<file path="src/rtl/alu_pkg.sv">
// Shared encodings between the control unit and the ALU: opcodes, ALU ops, FSM states.
package alu_pkg;

  localparam int unsigned INSTR_W  = 8;
  localparam int unsigned OPC_W    = 3;
  localparam int unsigned ALU_OP_W = 3;
  localparam int unsigned RADDR_W  = 2;

  localparam logic [OPC_W-1:0] OP_ADD  = 3'b000;
  localparam logic [OPC_W-1:0] OP_SUB  = 3'b001;
  localparam logic [OPC_W-1:0] OP_AND  = 3'b010;
  localparam logic [OPC_W-1:0] OP_OR   = 3'b011;
  localparam logic [OPC_W-1:0] OP_MOV  = 3'b100;
  localparam logic [OPC_W-1:0] OP_BEQ  = 3'b101;
  localparam logic [OPC_W-1:0] OP_BZ   = 3'b110;
  localparam logic [OPC_W-1:0] OP_HALT = 3'b111;

  localparam logic [ALU_OP_W-1:0] ALU_ADD    = 3'b000;
  localparam logic [ALU_OP_W-1:0] ALU_SUB    = 3'b001;
  localparam logic [ALU_OP_W-1:0] ALU_AND    = 3'b010;
  localparam logic [ALU_OP_W-1:0] ALU_OR     = 3'b011;
  localparam logic [ALU_OP_W-1:0] ALU_PASS_A = 3'b100;

  typedef enum logic [2:0] {
    ST_FETCH  = 3'd0,
    ST_DECODE = 3'd1,
    ST_EXEC   = 3'd2,
    ST_WB     = 3'd3,
    ST_HALT   = 3'd4
  } state_t;

  typedef struct packed {
    logic [OPC_W-1:0]   op;
    logic [RADDR_W-1:0] rd;
    logic [RADDR_W-1:0] rs;
    logic               spare;
  } instr_t;

endpackage

</file>
<file path="src/rtl/decod_instr.sv">
// Combinational instruction decoder: IR -> ALU op, register addresses and class flags.
module decod_instr
  import alu_pkg::*;
(
  input  logic [INSTR_W-1:0]  ir,
  output logic [ALU_OP_W-1:0] alu_op,
  output logic [RADDR_W-1:0]  rs_a,
  output logic [RADDR_W-1:0]  rs_b,
  output logic [RADDR_W-1:0]  rd_addr,
  output logic                is_alu,
  output logic                is_beq,
  output logic                is_bz,
  output logic                is_halt
);

  instr_t w_ir;
  logic   w_unused_spare;

  assign w_ir           = instr_t'(ir);
  assign w_unused_spare = w_ir.spare;

  always_comb begin
    alu_op  = ALU_SUB;
    rs_a    = w_ir.rd;
    rs_b    = w_ir.rs;
    rd_addr = w_ir.rd;
    is_alu  = 1'b0;
    is_beq  = 1'b0;
    is_bz   = 1'b0;
    is_halt = 1'b0;
    case (w_ir.op)
      OP_ADD:  begin alu_op = ALU_ADD; is_alu = 1'b1; end
      OP_SUB:  begin alu_op = ALU_SUB; is_alu = 1'b1; end
      OP_AND:  begin alu_op = ALU_AND; is_alu = 1'b1; end
      OP_OR:   begin alu_op = ALU_OR;  is_alu = 1'b1; end
      // MOV passes rs through operand A so the ALU result is reg[rs]
      OP_MOV:  begin alu_op = ALU_PASS_A; rs_a = w_ir.rs; is_alu = 1'b1; end
      OP_BEQ:  is_beq  = 1'b1;
      OP_BZ:   is_bz   = 1'b1;
      default: is_halt = 1'b1;
    endcase
  end

endmodule

</file>
<file path="src/rtl/unidade_controle.sv">
// Multi-cycle control unit for the 8-bit ALU datapath: fetch/decode/exec/writeback FSM,
// program counter, instruction register and sticky zero flag.
module unidade_controle
  import alu_pkg::*;
#(
  parameter int unsigned     PC_W     = 8,
  parameter logic [PC_W-1:0] RESET_PC = '0
) (
  input  logic                clk,
  input  logic                rst_n,
  input  logic [INSTR_W-1:0]  instr,
  input  logic                instr_valid,
  output logic                instr_ready,
  output logic [PC_W-1:0]     pc,
  output logic [ALU_OP_W-1:0] alu_op,
  input  logic                alu_zero,
  input  logic                alu_eq,
  output logic [RADDR_W-1:0]  rs_a,
  output logic [RADDR_W-1:0]  rs_b,
  output logic [RADDR_W-1:0]  rd_addr,
  output logic                reg_we,
  output logic                flag_z,
  output logic                halted
);

  state_t               r_state;
  logic [PC_W-1:0]      r_pc;
  logic [INSTR_W-1:0]   r_ir;
  logic                 r_flag_z;

  state_t               w_state_nxt;
  logic [PC_W-1:0]      w_pc_nxt;
  logic [INSTR_W-1:0]   w_ir_nxt;
  logic                 w_flag_z_nxt;
  logic                 w_instr_ready;
  logic                 w_reg_we;
  logic                 w_halted;

  logic                 w_is_alu;
  logic                 w_is_beq;
  logic                 w_is_bz;
  logic                 w_is_halt;

  decod_instr u_decod (
    .ir      (r_ir),
    .alu_op  (alu_op),
    .rs_a    (rs_a),
    .rs_b    (rs_b),
    .rd_addr (rd_addr),
    .is_alu  (w_is_alu),
    .is_beq  (w_is_beq),
    .is_bz   (w_is_bz),
    .is_halt (w_is_halt)
  );

  always_ff @(posedge clk or negedge rst_n) begin
    if (!rst_n) begin
      r_state  <= ST_FETCH;
      r_pc     <= RESET_PC;
      r_ir     <= '0;
      r_flag_z <= 1'b0;
    end else begin
      r_state  <= w_state_nxt;
      r_pc     <= w_pc_nxt;
      r_ir     <= w_ir_nxt;
      r_flag_z <= w_flag_z_nxt;
    end
  end

  // Next-state and state-decoded strobes; reg_we is decoded from the state so reset cuts it at once
  always_comb begin
    w_state_nxt   = r_state;
    w_pc_nxt      = r_pc;
    w_ir_nxt      = r_ir;
    w_flag_z_nxt  = r_flag_z;
    w_instr_ready = 1'b0;
    w_reg_we      = 1'b0;
    w_halted      = 1'b0;
    case (r_state)
      ST_FETCH: begin
        w_instr_ready = 1'b1;
        if (instr_valid) begin
          w_ir_nxt    = instr;
          w_state_nxt = ST_DECODE;
        end
      end
      ST_DECODE: w_state_nxt = ST_EXEC;
      ST_EXEC: begin
        if (w_is_alu) begin
          w_flag_z_nxt = alu_zero;
          w_state_nxt  = ST_WB;
        end else if (w_is_beq) begin
          w_pc_nxt    = r_pc + (alu_eq ? PC_W'(2) : PC_W'(1));
          w_state_nxt = ST_FETCH;
        end else if (w_is_bz) begin
          // BZ tests the flag as it stood before this instruction
          w_pc_nxt    = r_pc + (r_flag_z ? PC_W'(2) : PC_W'(1));
          w_state_nxt = ST_FETCH;
        end else if (w_is_halt) begin
          w_state_nxt = ST_HALT;
        end else begin
          w_state_nxt = ST_FETCH;
        end
      end
      ST_WB: begin
        w_reg_we    = 1'b1;
        w_pc_nxt    = r_pc + PC_W'(1);
        w_state_nxt = ST_FETCH;
      end
      ST_HALT: w_halted = 1'b1;
      default: w_state_nxt = ST_FETCH;
    endcase
  end

  assign instr_ready = w_instr_ready;
  assign reg_we      = w_reg_we;
  assign halted      = w_halted;
  assign pc          = r_pc;
  assign flag_z      = r_flag_z;

endmodule

</file>
<file path="config.mk">
export PLATFORM = ihp-sg13g2
export DESIGN_NAME = unidade_controle
export DESIGN_NICKNAME = d
export VERILOG_FILES = /design/src/rtl/alu_pkg.sv /design/src/rtl/decod_instr.sv /design/src/rtl/unidade_controle.sv
export SDC_FILE = /design/constraint.sdc
export NUM_CORES = 1
export LEC_CHECK = 0
export ABC_CLOCK_PERIOD_IN_PS = 3000
export BUFFER_PORTS_ARGS = -buffer_cell sg13g2_buf_2
export CAP_MARGIN = 10
export CORE_AREA = 18 18 95 98
export DETAILED_ROUTE_END_ITERATION = 10
export DIE_AREA = 0 0 113 116
export GPL_TIMING_DRIVEN = 0
export SETUP_SLACK_MARGIN = 0.05
export SYNTH_ARGS = -nofsm -noshare
export SYNTH_HDL_FRONTEND = slang
export SYNTH_HIERARCHICAL = 1
export SYNTH_SLANG_ARGS = --single-unit
</file>
<file path="constraint.sdc">
create_clock -name clk -period 3 [get_ports clk]
set_input_delay 0.6 -clock clk [delete_from_list [all_inputs] [get_ports clk]]
set_output_delay 0.6 -clock clk [all_outputs]
set_load 0.02 [all_outputs]
</file>
==> metrics.md, run 1 <==
| Metric | Value |
|---|---|
| Rows | 20 |
| Total power divided by cell area | 500 nW/um^2 |
| Layout Area Growth over Synthesis | 22.8% |
| Residual DRC | 0 |
| Final hold violation count | 0 |
| Num CTS Buffers | 5 |
| Grt total ovfl | 0 |
| Final slew viol count | 0 |
| Placed cell areas | 2020 sq um |
| Die height | 116 microns |
| CTS H-tree lvls | 2 |
| Unrepaired setup endpoints after global routing | false |
| Number of well taps | 0 |
| First-iteration detailed-routing DRC count | 36 |
| Transition time of the tightest slew-check pin | 0.243 ns |
| Floorplan die width | 113 microns |
| Critical path class | reg2out |
| Syn Area/Cell | 19.9 sq um |
| Highest attainable clock frequency | 0.654 GHz |
| Setup skew after layout | 0.00358 ns |
| Required time of the worst setup path | 2.40 ns |
| Slew HR | 90.3% |
| Clock latency on the worst-skew pair | 0.19 ns |
| Number of global-route vias before repair | 761 |
| Min-Delay Path Class | reg2reg |
| Number of nets produced by synthesis | 99 |
| Quantity of I/O buffers inserted on ports | 32 |
| Clk Tree Root Cell | sg13g2_buf_4 |
| Number of search-and-repair iterations in the first detailed-routing pass | 4 |
| Overall via count from detail_route | 689 |
| Routed WL per cell | 23.5 microns |
| Mapped Cells | 86 |
| Via density | 5.43 |
| Setup-violating endpoint count in the final report | 0 |
| Cell depth of the worst flop-to-flop path | 7 |
| Metal3 Wirelength | 1.46 mm |
| Highest ir drop seen on vdd | 0.00340 V |
| Number of primary I/O pins | 34 |
| Number of sinks on the clock net | 19 |
| Antenna diode count | 0 |
| Number of buffers added to fix hold violations after cts | 0 |
| Overall fraction of global-route tracks in use | 3.47% |
| Hold depth | 1 |
| Maximum root-to-sink buffer count | 2 |
| Routed length on Metal4 | 36 microns |
| Period utilization | 50.9% |
| Global-route wire length before repair | 4.77 mm |
| Metal2 Routed Length | 1.49 mm |
| Share of cells above drive strength 1 | 35.4% |
| CTS tree | built |
| Number of antenna violations at the first check in global routing | 0 |
| Final critical delay including setup and external delays | 1.53 ns |
| Max Cap Viol | 0 |
| Pin count of the biggest net entering global routing | 9 |
| Worst Path Arrival | 0.93 ns |
| P_leak | 240 nW |
| Standard cell core area | 5770 sq um |
| Postcts setup bufs | 0 |
| Kind of start point of the critical path | flip-flop |
| Maximum fanout along the worst path | 5 |
| Number of gates resized after cts | 0 |
| Gp weighted congestion | 0.529 |
| Setup TNS after final layout | 0 ns |
| Netlist area before placement | 1710 sq um |
| Setup crit end kind | output port |
| Detailed-placement wirelength estimate | 2.46 mm |
| Outcome | finished, final reports clean |
| Initial core utilization | 29.7% |
| Clock-pin slew on the worst setup and hold paths | 0.04 ns |
| Post-route cell area | 2100 sq um |
| Count of yosys warnings during synthesis | 4 |
| Total Routed Length | 2.99 mm |
| Layout net count | 141 |
| Die outline area | 13100 sq um |
| Highest metal layer with signal wires | Metal4 |
| Pins over their fanout limit | 0 |
| Antenna-violating nets left | 0 |
[worst max-delay path, cell delays in order, from the launching register on]
cell and delay [ns]:
sg13g2_dfrbpq_1 0.25, sg13g2_inv_4 0.05, sg13g2_nor3_2 0.15, sg13g2_mux2_1 0.20, sg13g2_buf_2 0.10
[metal layers]
layer	track usage [%]	vias to the layer above
Metal1	-	389
Metal2	8.03	298
Metal3	6.02	2
Metal4	0	0
Metal5	0	-
[area by class of cell]
| type | count | area, sq um |
|---|---|---|
| Multi-Input combinational cell | 59 | 720 |
| Fill cell | 369 | 3670 |
| Sequential cell | 19 | 931 |
| Clock inverter | 1 | 5.44 |
| Inverter | 3 | 21.8 |
| Timing Repair Buffer | 35 | 312 |
| Buffer | 5 | 38.1 |
| Clock buffer | 5 | 72.6 |
[layout by cell type, fill, tap and decap left out]
cell type         n
sg13g2_nand2b_1   2
sg13g2_dfrbpq_1  19
sg13g2_nand2_1    6
sg13g2_o21ai_1    1
sg13g2_nand2b_2   1
sg13g2_and2_1     1
sg13g2_nor4_2     1
sg13g2_nor2b_1    5
sg13g2_nand3_1    3
sg13g2_buf_2     33
sg13g2_a21oi_1    3
sg13g2_nor2_1     4
sg13g2_nand4_1    3
sg13g2_or4_1      1
sg13g2_inv_4      1
sg13g2_nand3b_1   1
sg13g2_nor3_1     3
sg13g2_a21o_1     1
sg13g2_buf_1      7
sg13g2_nor3_2     3
sg13g2_xnor2_1    8
sg13g2_buf_4      5
sg13g2_mux2_1    11
sg13g2_inv_1      3
sg13g2_nand2_2    1
[registers in the layout, indices dropped and copies added, names as in the netlist]
register,count
flag_z,1
r_ir,7
pc,8
r_state,3
[path summary, 6_finish.rpt]
check | slack [ns] | endpoint | startpoint
hold / removal | 0.28 | pc[7] | pc[7]
max in group asynchronous | 1.97 | r_ir[2] | rst_n
setup / recovery | 1.47 | rs_a[1] | r_ir[7]
setup reg to reg | 1.73 | pc[7] | r_ir[7]
hold reg to reg | 0.28 | pc[7] | pc[7]
min in group asynchronous | 0.73 | pc[7] | rst_n
[through the flow]
| stage | hold slack (ns) | utilization (%) | instances | total power [W] | worst slack (ns) |
|---|---|---|---|---|---|
| finish | 0.282 | 36.4 | 127 | 0.00105 | 1.47 |
| global route | 0.302 | 36.4 | 127 | 0.00112 | 1.40 |
| CTS | 0.288 | 36.4 | 127 | 0.00106 | 1.46 |
| detailed placement | 0.275 | 35.1 | 121 | 0.000945 | 1.66 |
| global placement | 0.275 | 34.7 | 118 | 0.000934 | 1.67 |
| floorplan | 0.288 | - | 86 | 0.000807 | 1.69 |
[power breakdown]
part           switching, W  internal (W)
combinational      0.000196      0.000190
sequential        0.0000702      0.000478
clock             0.0000545     0.0000621
Power figures use the tool's default switching activity.
==> run 2: changes to the inputs <==
--- a/config.mk
+++ b/config.mk
@@ -5,7 +5,7 @@
 export SDC_FILE = /design/constraint.sdc
 export NUM_CORES = 1
 export LEC_CHECK = 0
-export ABC_CLOCK_PERIOD_IN_PS = 3000
+export ABC_CLOCK_PERIOD_IN_PS = 1300
 export BUFFER_PORTS_ARGS = -buffer_cell sg13g2_buf_2
 export CAP_MARGIN = 10
 export CORE_AREA = 18 18 95 98
==> constraint.sdc (replaced) <==
create_clock -name clk -period 1.3 [get_ports clk]
set_input_delay 0.26 -clock clk [delete_from_list [all_inputs] [get_ports clk]]
set_output_delay 0.26 -clock clk [all_outputs]
set_load 0.02 [all_outputs]
==> run 2 against run 1 <==
Register-to-register slack got worse by 1.6 ns. Clock skew about the same. Worst setup slack got worse by 1.3 ns. Critical path depth decreased by 1. Total power increased by 130%. Sequential power increased by 130%. Sequential cell count unchanged. Critical path type unchanged. Via count increased by 0.73%. Combinational power increased by 130%. Clock-buffer cell count unchanged.
==> metrics.md, run 2 (same netlist as run 1, synthesis figures left out) <==
| Metric | Value |
|---|---|
| Worst flop-to-flop path startpoint | r_ir[5] |
| Setup crit end kind | output port |
| Max Cap Viol | 0 |
| Gp weighted congestion | 0.529 |
| Period utilization | 88.5% |
| Clock Power Share | 11.0% |
| Setup-violating endpoint count in the final report | 0 |
| CTS H-tree lvls | 2 |
| Number of buffers added to fix hold violations after cts | 0 |
| Routed WL per cell | 23.6 microns |
| Final critical delay including setup and external delays | 1.15 ns |
| Antenna-violating nets left | 0 |
| Min-Delay Path Class | in2reg |
| Required time of the worst setup path | 1.04 ns |
| Slew HR | 90.7% |
| Overall via count from detail_route | 694 |
| Rows | 20 |
| Startpoint of the most critical setup path | r_ir[6] |
| Kind of start point of the critical path | flip-flop |
| Quantity of I/O buffers inserted on ports | 32 |
| Layout Area Growth over Synthesis | 23.9% |
| CTS tree | built |
| Outcome | finished, final reports clean |
| Setup skew after layout | 0.00358 ns |
| Floorplan die width | 113 microns |
| Residual DRC | 0 |
| Global-route wire length before repair | 4.82 mm |
| Maximum fanout along the worst path | 6 |
| Number of global-route vias before repair | 765 |
| Fill cell total of the finished layout | 367 |
| Num CTS Buffers | 5 |
| Number of sinks on the clock net | 19 |
| Hold depth | 2 |
| Final hold violation count | 0 |
| Unrepaired setup endpoints after global routing | false |
| Detailed-placement wirelength estimate | 2.46 mm |
| Max reg flops | 8 |
| Cell depth of the worst flop-to-flop path | 7 |
| Reg-to-Reg End | pc[7] |
| Clock-pin slew on the worst setup and hold paths | 0.04 ns |
| Overall fraction of global-route tracks in use | 3.49% |
| Die height | 116 microns |
| Number of well taps | 0 |
| First-iteration detailed-routing DRC count | 46 |
| Pins over their fanout limit | 0 |
| Setup TNS after final layout | 0 ns |
| Total power divided by cell area | 1160 nW/um^2 |
| Highest attainable clock frequency | 0.869 GHz |
| Commonest non-fill, non-tap cell in the layout | sg13g2_buf_2 |
| P_leak | 240 nW |
| Total Routed Length | 3.02 mm |
| Highest ir drop seen on vdd | 0.00785 V |
| Clock latency on the worst-skew pair | 0.19 ns |
| Final slew viol count | 0 |
| Worst Path Arrival | 0.89 ns |
| Power spent charging and discharging nets | 0.000748 W |
| Number of primary I/O pins | 34 |
| Flop pwr share | 52.0% |
| Transition time of the tightest slew-check pin | 0.233 ns |
| Endpoint of the worst hold-timing path | r_ir[7] |
| Antenna diode count | 0 |
| Standard cell core area | 5770 sq um |
| Post-Route Hold Slack | 0.264 ns |
| Worst R2R Setup Slack | 0.15 ns |
| Critical path class | reg2out |
| Maximum root-to-sink buffer count | 2 |
| Layout net count | 142 |
| Clk Tree Root Cell | sg13g2_buf_4 |
| Number of antenna violations at the first check in global routing | 0 |
| Sw Share | 30.6% |
| Pin count of the biggest net entering global routing | 9 |
| Initial core utilization | 29.7% |
| Worst hold path startpoint | instr[7] |
| Die outline area | 13100 sq um |
| Share of cells above drive strength 1 | 37.5% |
| Highest-count cells in the layout ignoring fill and taps | sg13g2_buf_2, sg13g2_dfrbpq_1, sg13g2_mux2_1, sg13g2_xnor2_1, sg13g2_buf_1 |
| Via density | 5.42 |
| Combinational power share | 37.0% |
| Number of search-and-repair iterations in the first detailed-routing pass | 4 |
| Internal power contribution | 0.00170 W |
| Grt total ovfl | 0 |
## run 2: changes by cell type in the layout (fill, tap and decap cells not counted), sizes merged
cell / delta
buf: +1
## run 2: how the worst max path moves through the flow
stage | cells past startpoint | slack [ns] | endpoint
after CTS | 4 | 0.09 | rs_a[1]
after detailed placement | 7 | 0.04 | pc[7]
final | 3 | 0.15 | rs_a[1]
after global routing | 7 | 0.05 | pc[4]
after floorplan | 7 | 0.18 | pc[4]
after global placement | 7 | 0.04 | pc[7]
## run 2: worst max-delay path, stage by stage (launching register included)
cell and delay [ns]:
sg13g2_dfrbpq_1 0.24, sg13g2_nor3_2 0.17, sg13g2_mux2_1 0.19, sg13g2_buf_2 0.10
## run 2: cell type report
type | count | area (sq um) | share of cell area, %
multi-input cells | 59 | 728 | 34.3
inverters | 3 | 21.8 | 1.03
flip-flops and latches | 19 | 934 | 44.1
clock inverters | 1 | 5.44 | 0.257
repair buffers | 36 | 319 | 15.1
plain buffers | 5 | 38.1 | 1.80
clock buffers | 5 | 72.6 | 3.42
## run 2: through the flow
step	utilization [%]	std cells	area (sq um)	setup WS [ns]	total power, W
global placement	34.7	118	2000	0.0421	0.00216
floorplan	-	86	1710	0.184	0.00186
CTS	36.5	127	2110	0.0916	0.00245
finish	36.7	128	2120	0.150	0.00245
detailed placement	35.1	121	2020	0.0352	0.00218
global route	36.7	128	2120	0.0529	0.00261
## run 2: power groups by stage
stage	Sequential [W]	Combinational, W	Clock [W]
finish	0.00127	0.000906	0.000269
global route	0.00131	0.000994	0.000303
detailed placement	0.00128	0.000901	0
CTS	0.00127	0.000905	0.000275
global placement	0.00127	0.000889	0
floorplan	0.00128	0.000580	0
## run 2: repair_timing
item	4_1_cts	5_1_grt
cloned	0	0
gates resized for setup	1	2
endpoints found under the setup margin	2	5
pin swaps	0	2
setup buffers	0	1
## run 2: layer usage
metal | GRT usage, % | part of all wire (%) | routed length [microns] | vias up
Metal5 | 0 | 0 | 0 | -
Metal2 | 8.13 | 50 | 1500 | 298
Metal4 | 0 | 1.7 | 51 | 0
Metal3 | 6.02 | 49 | 1460 | 5
Metal1 | - | - | - | 391
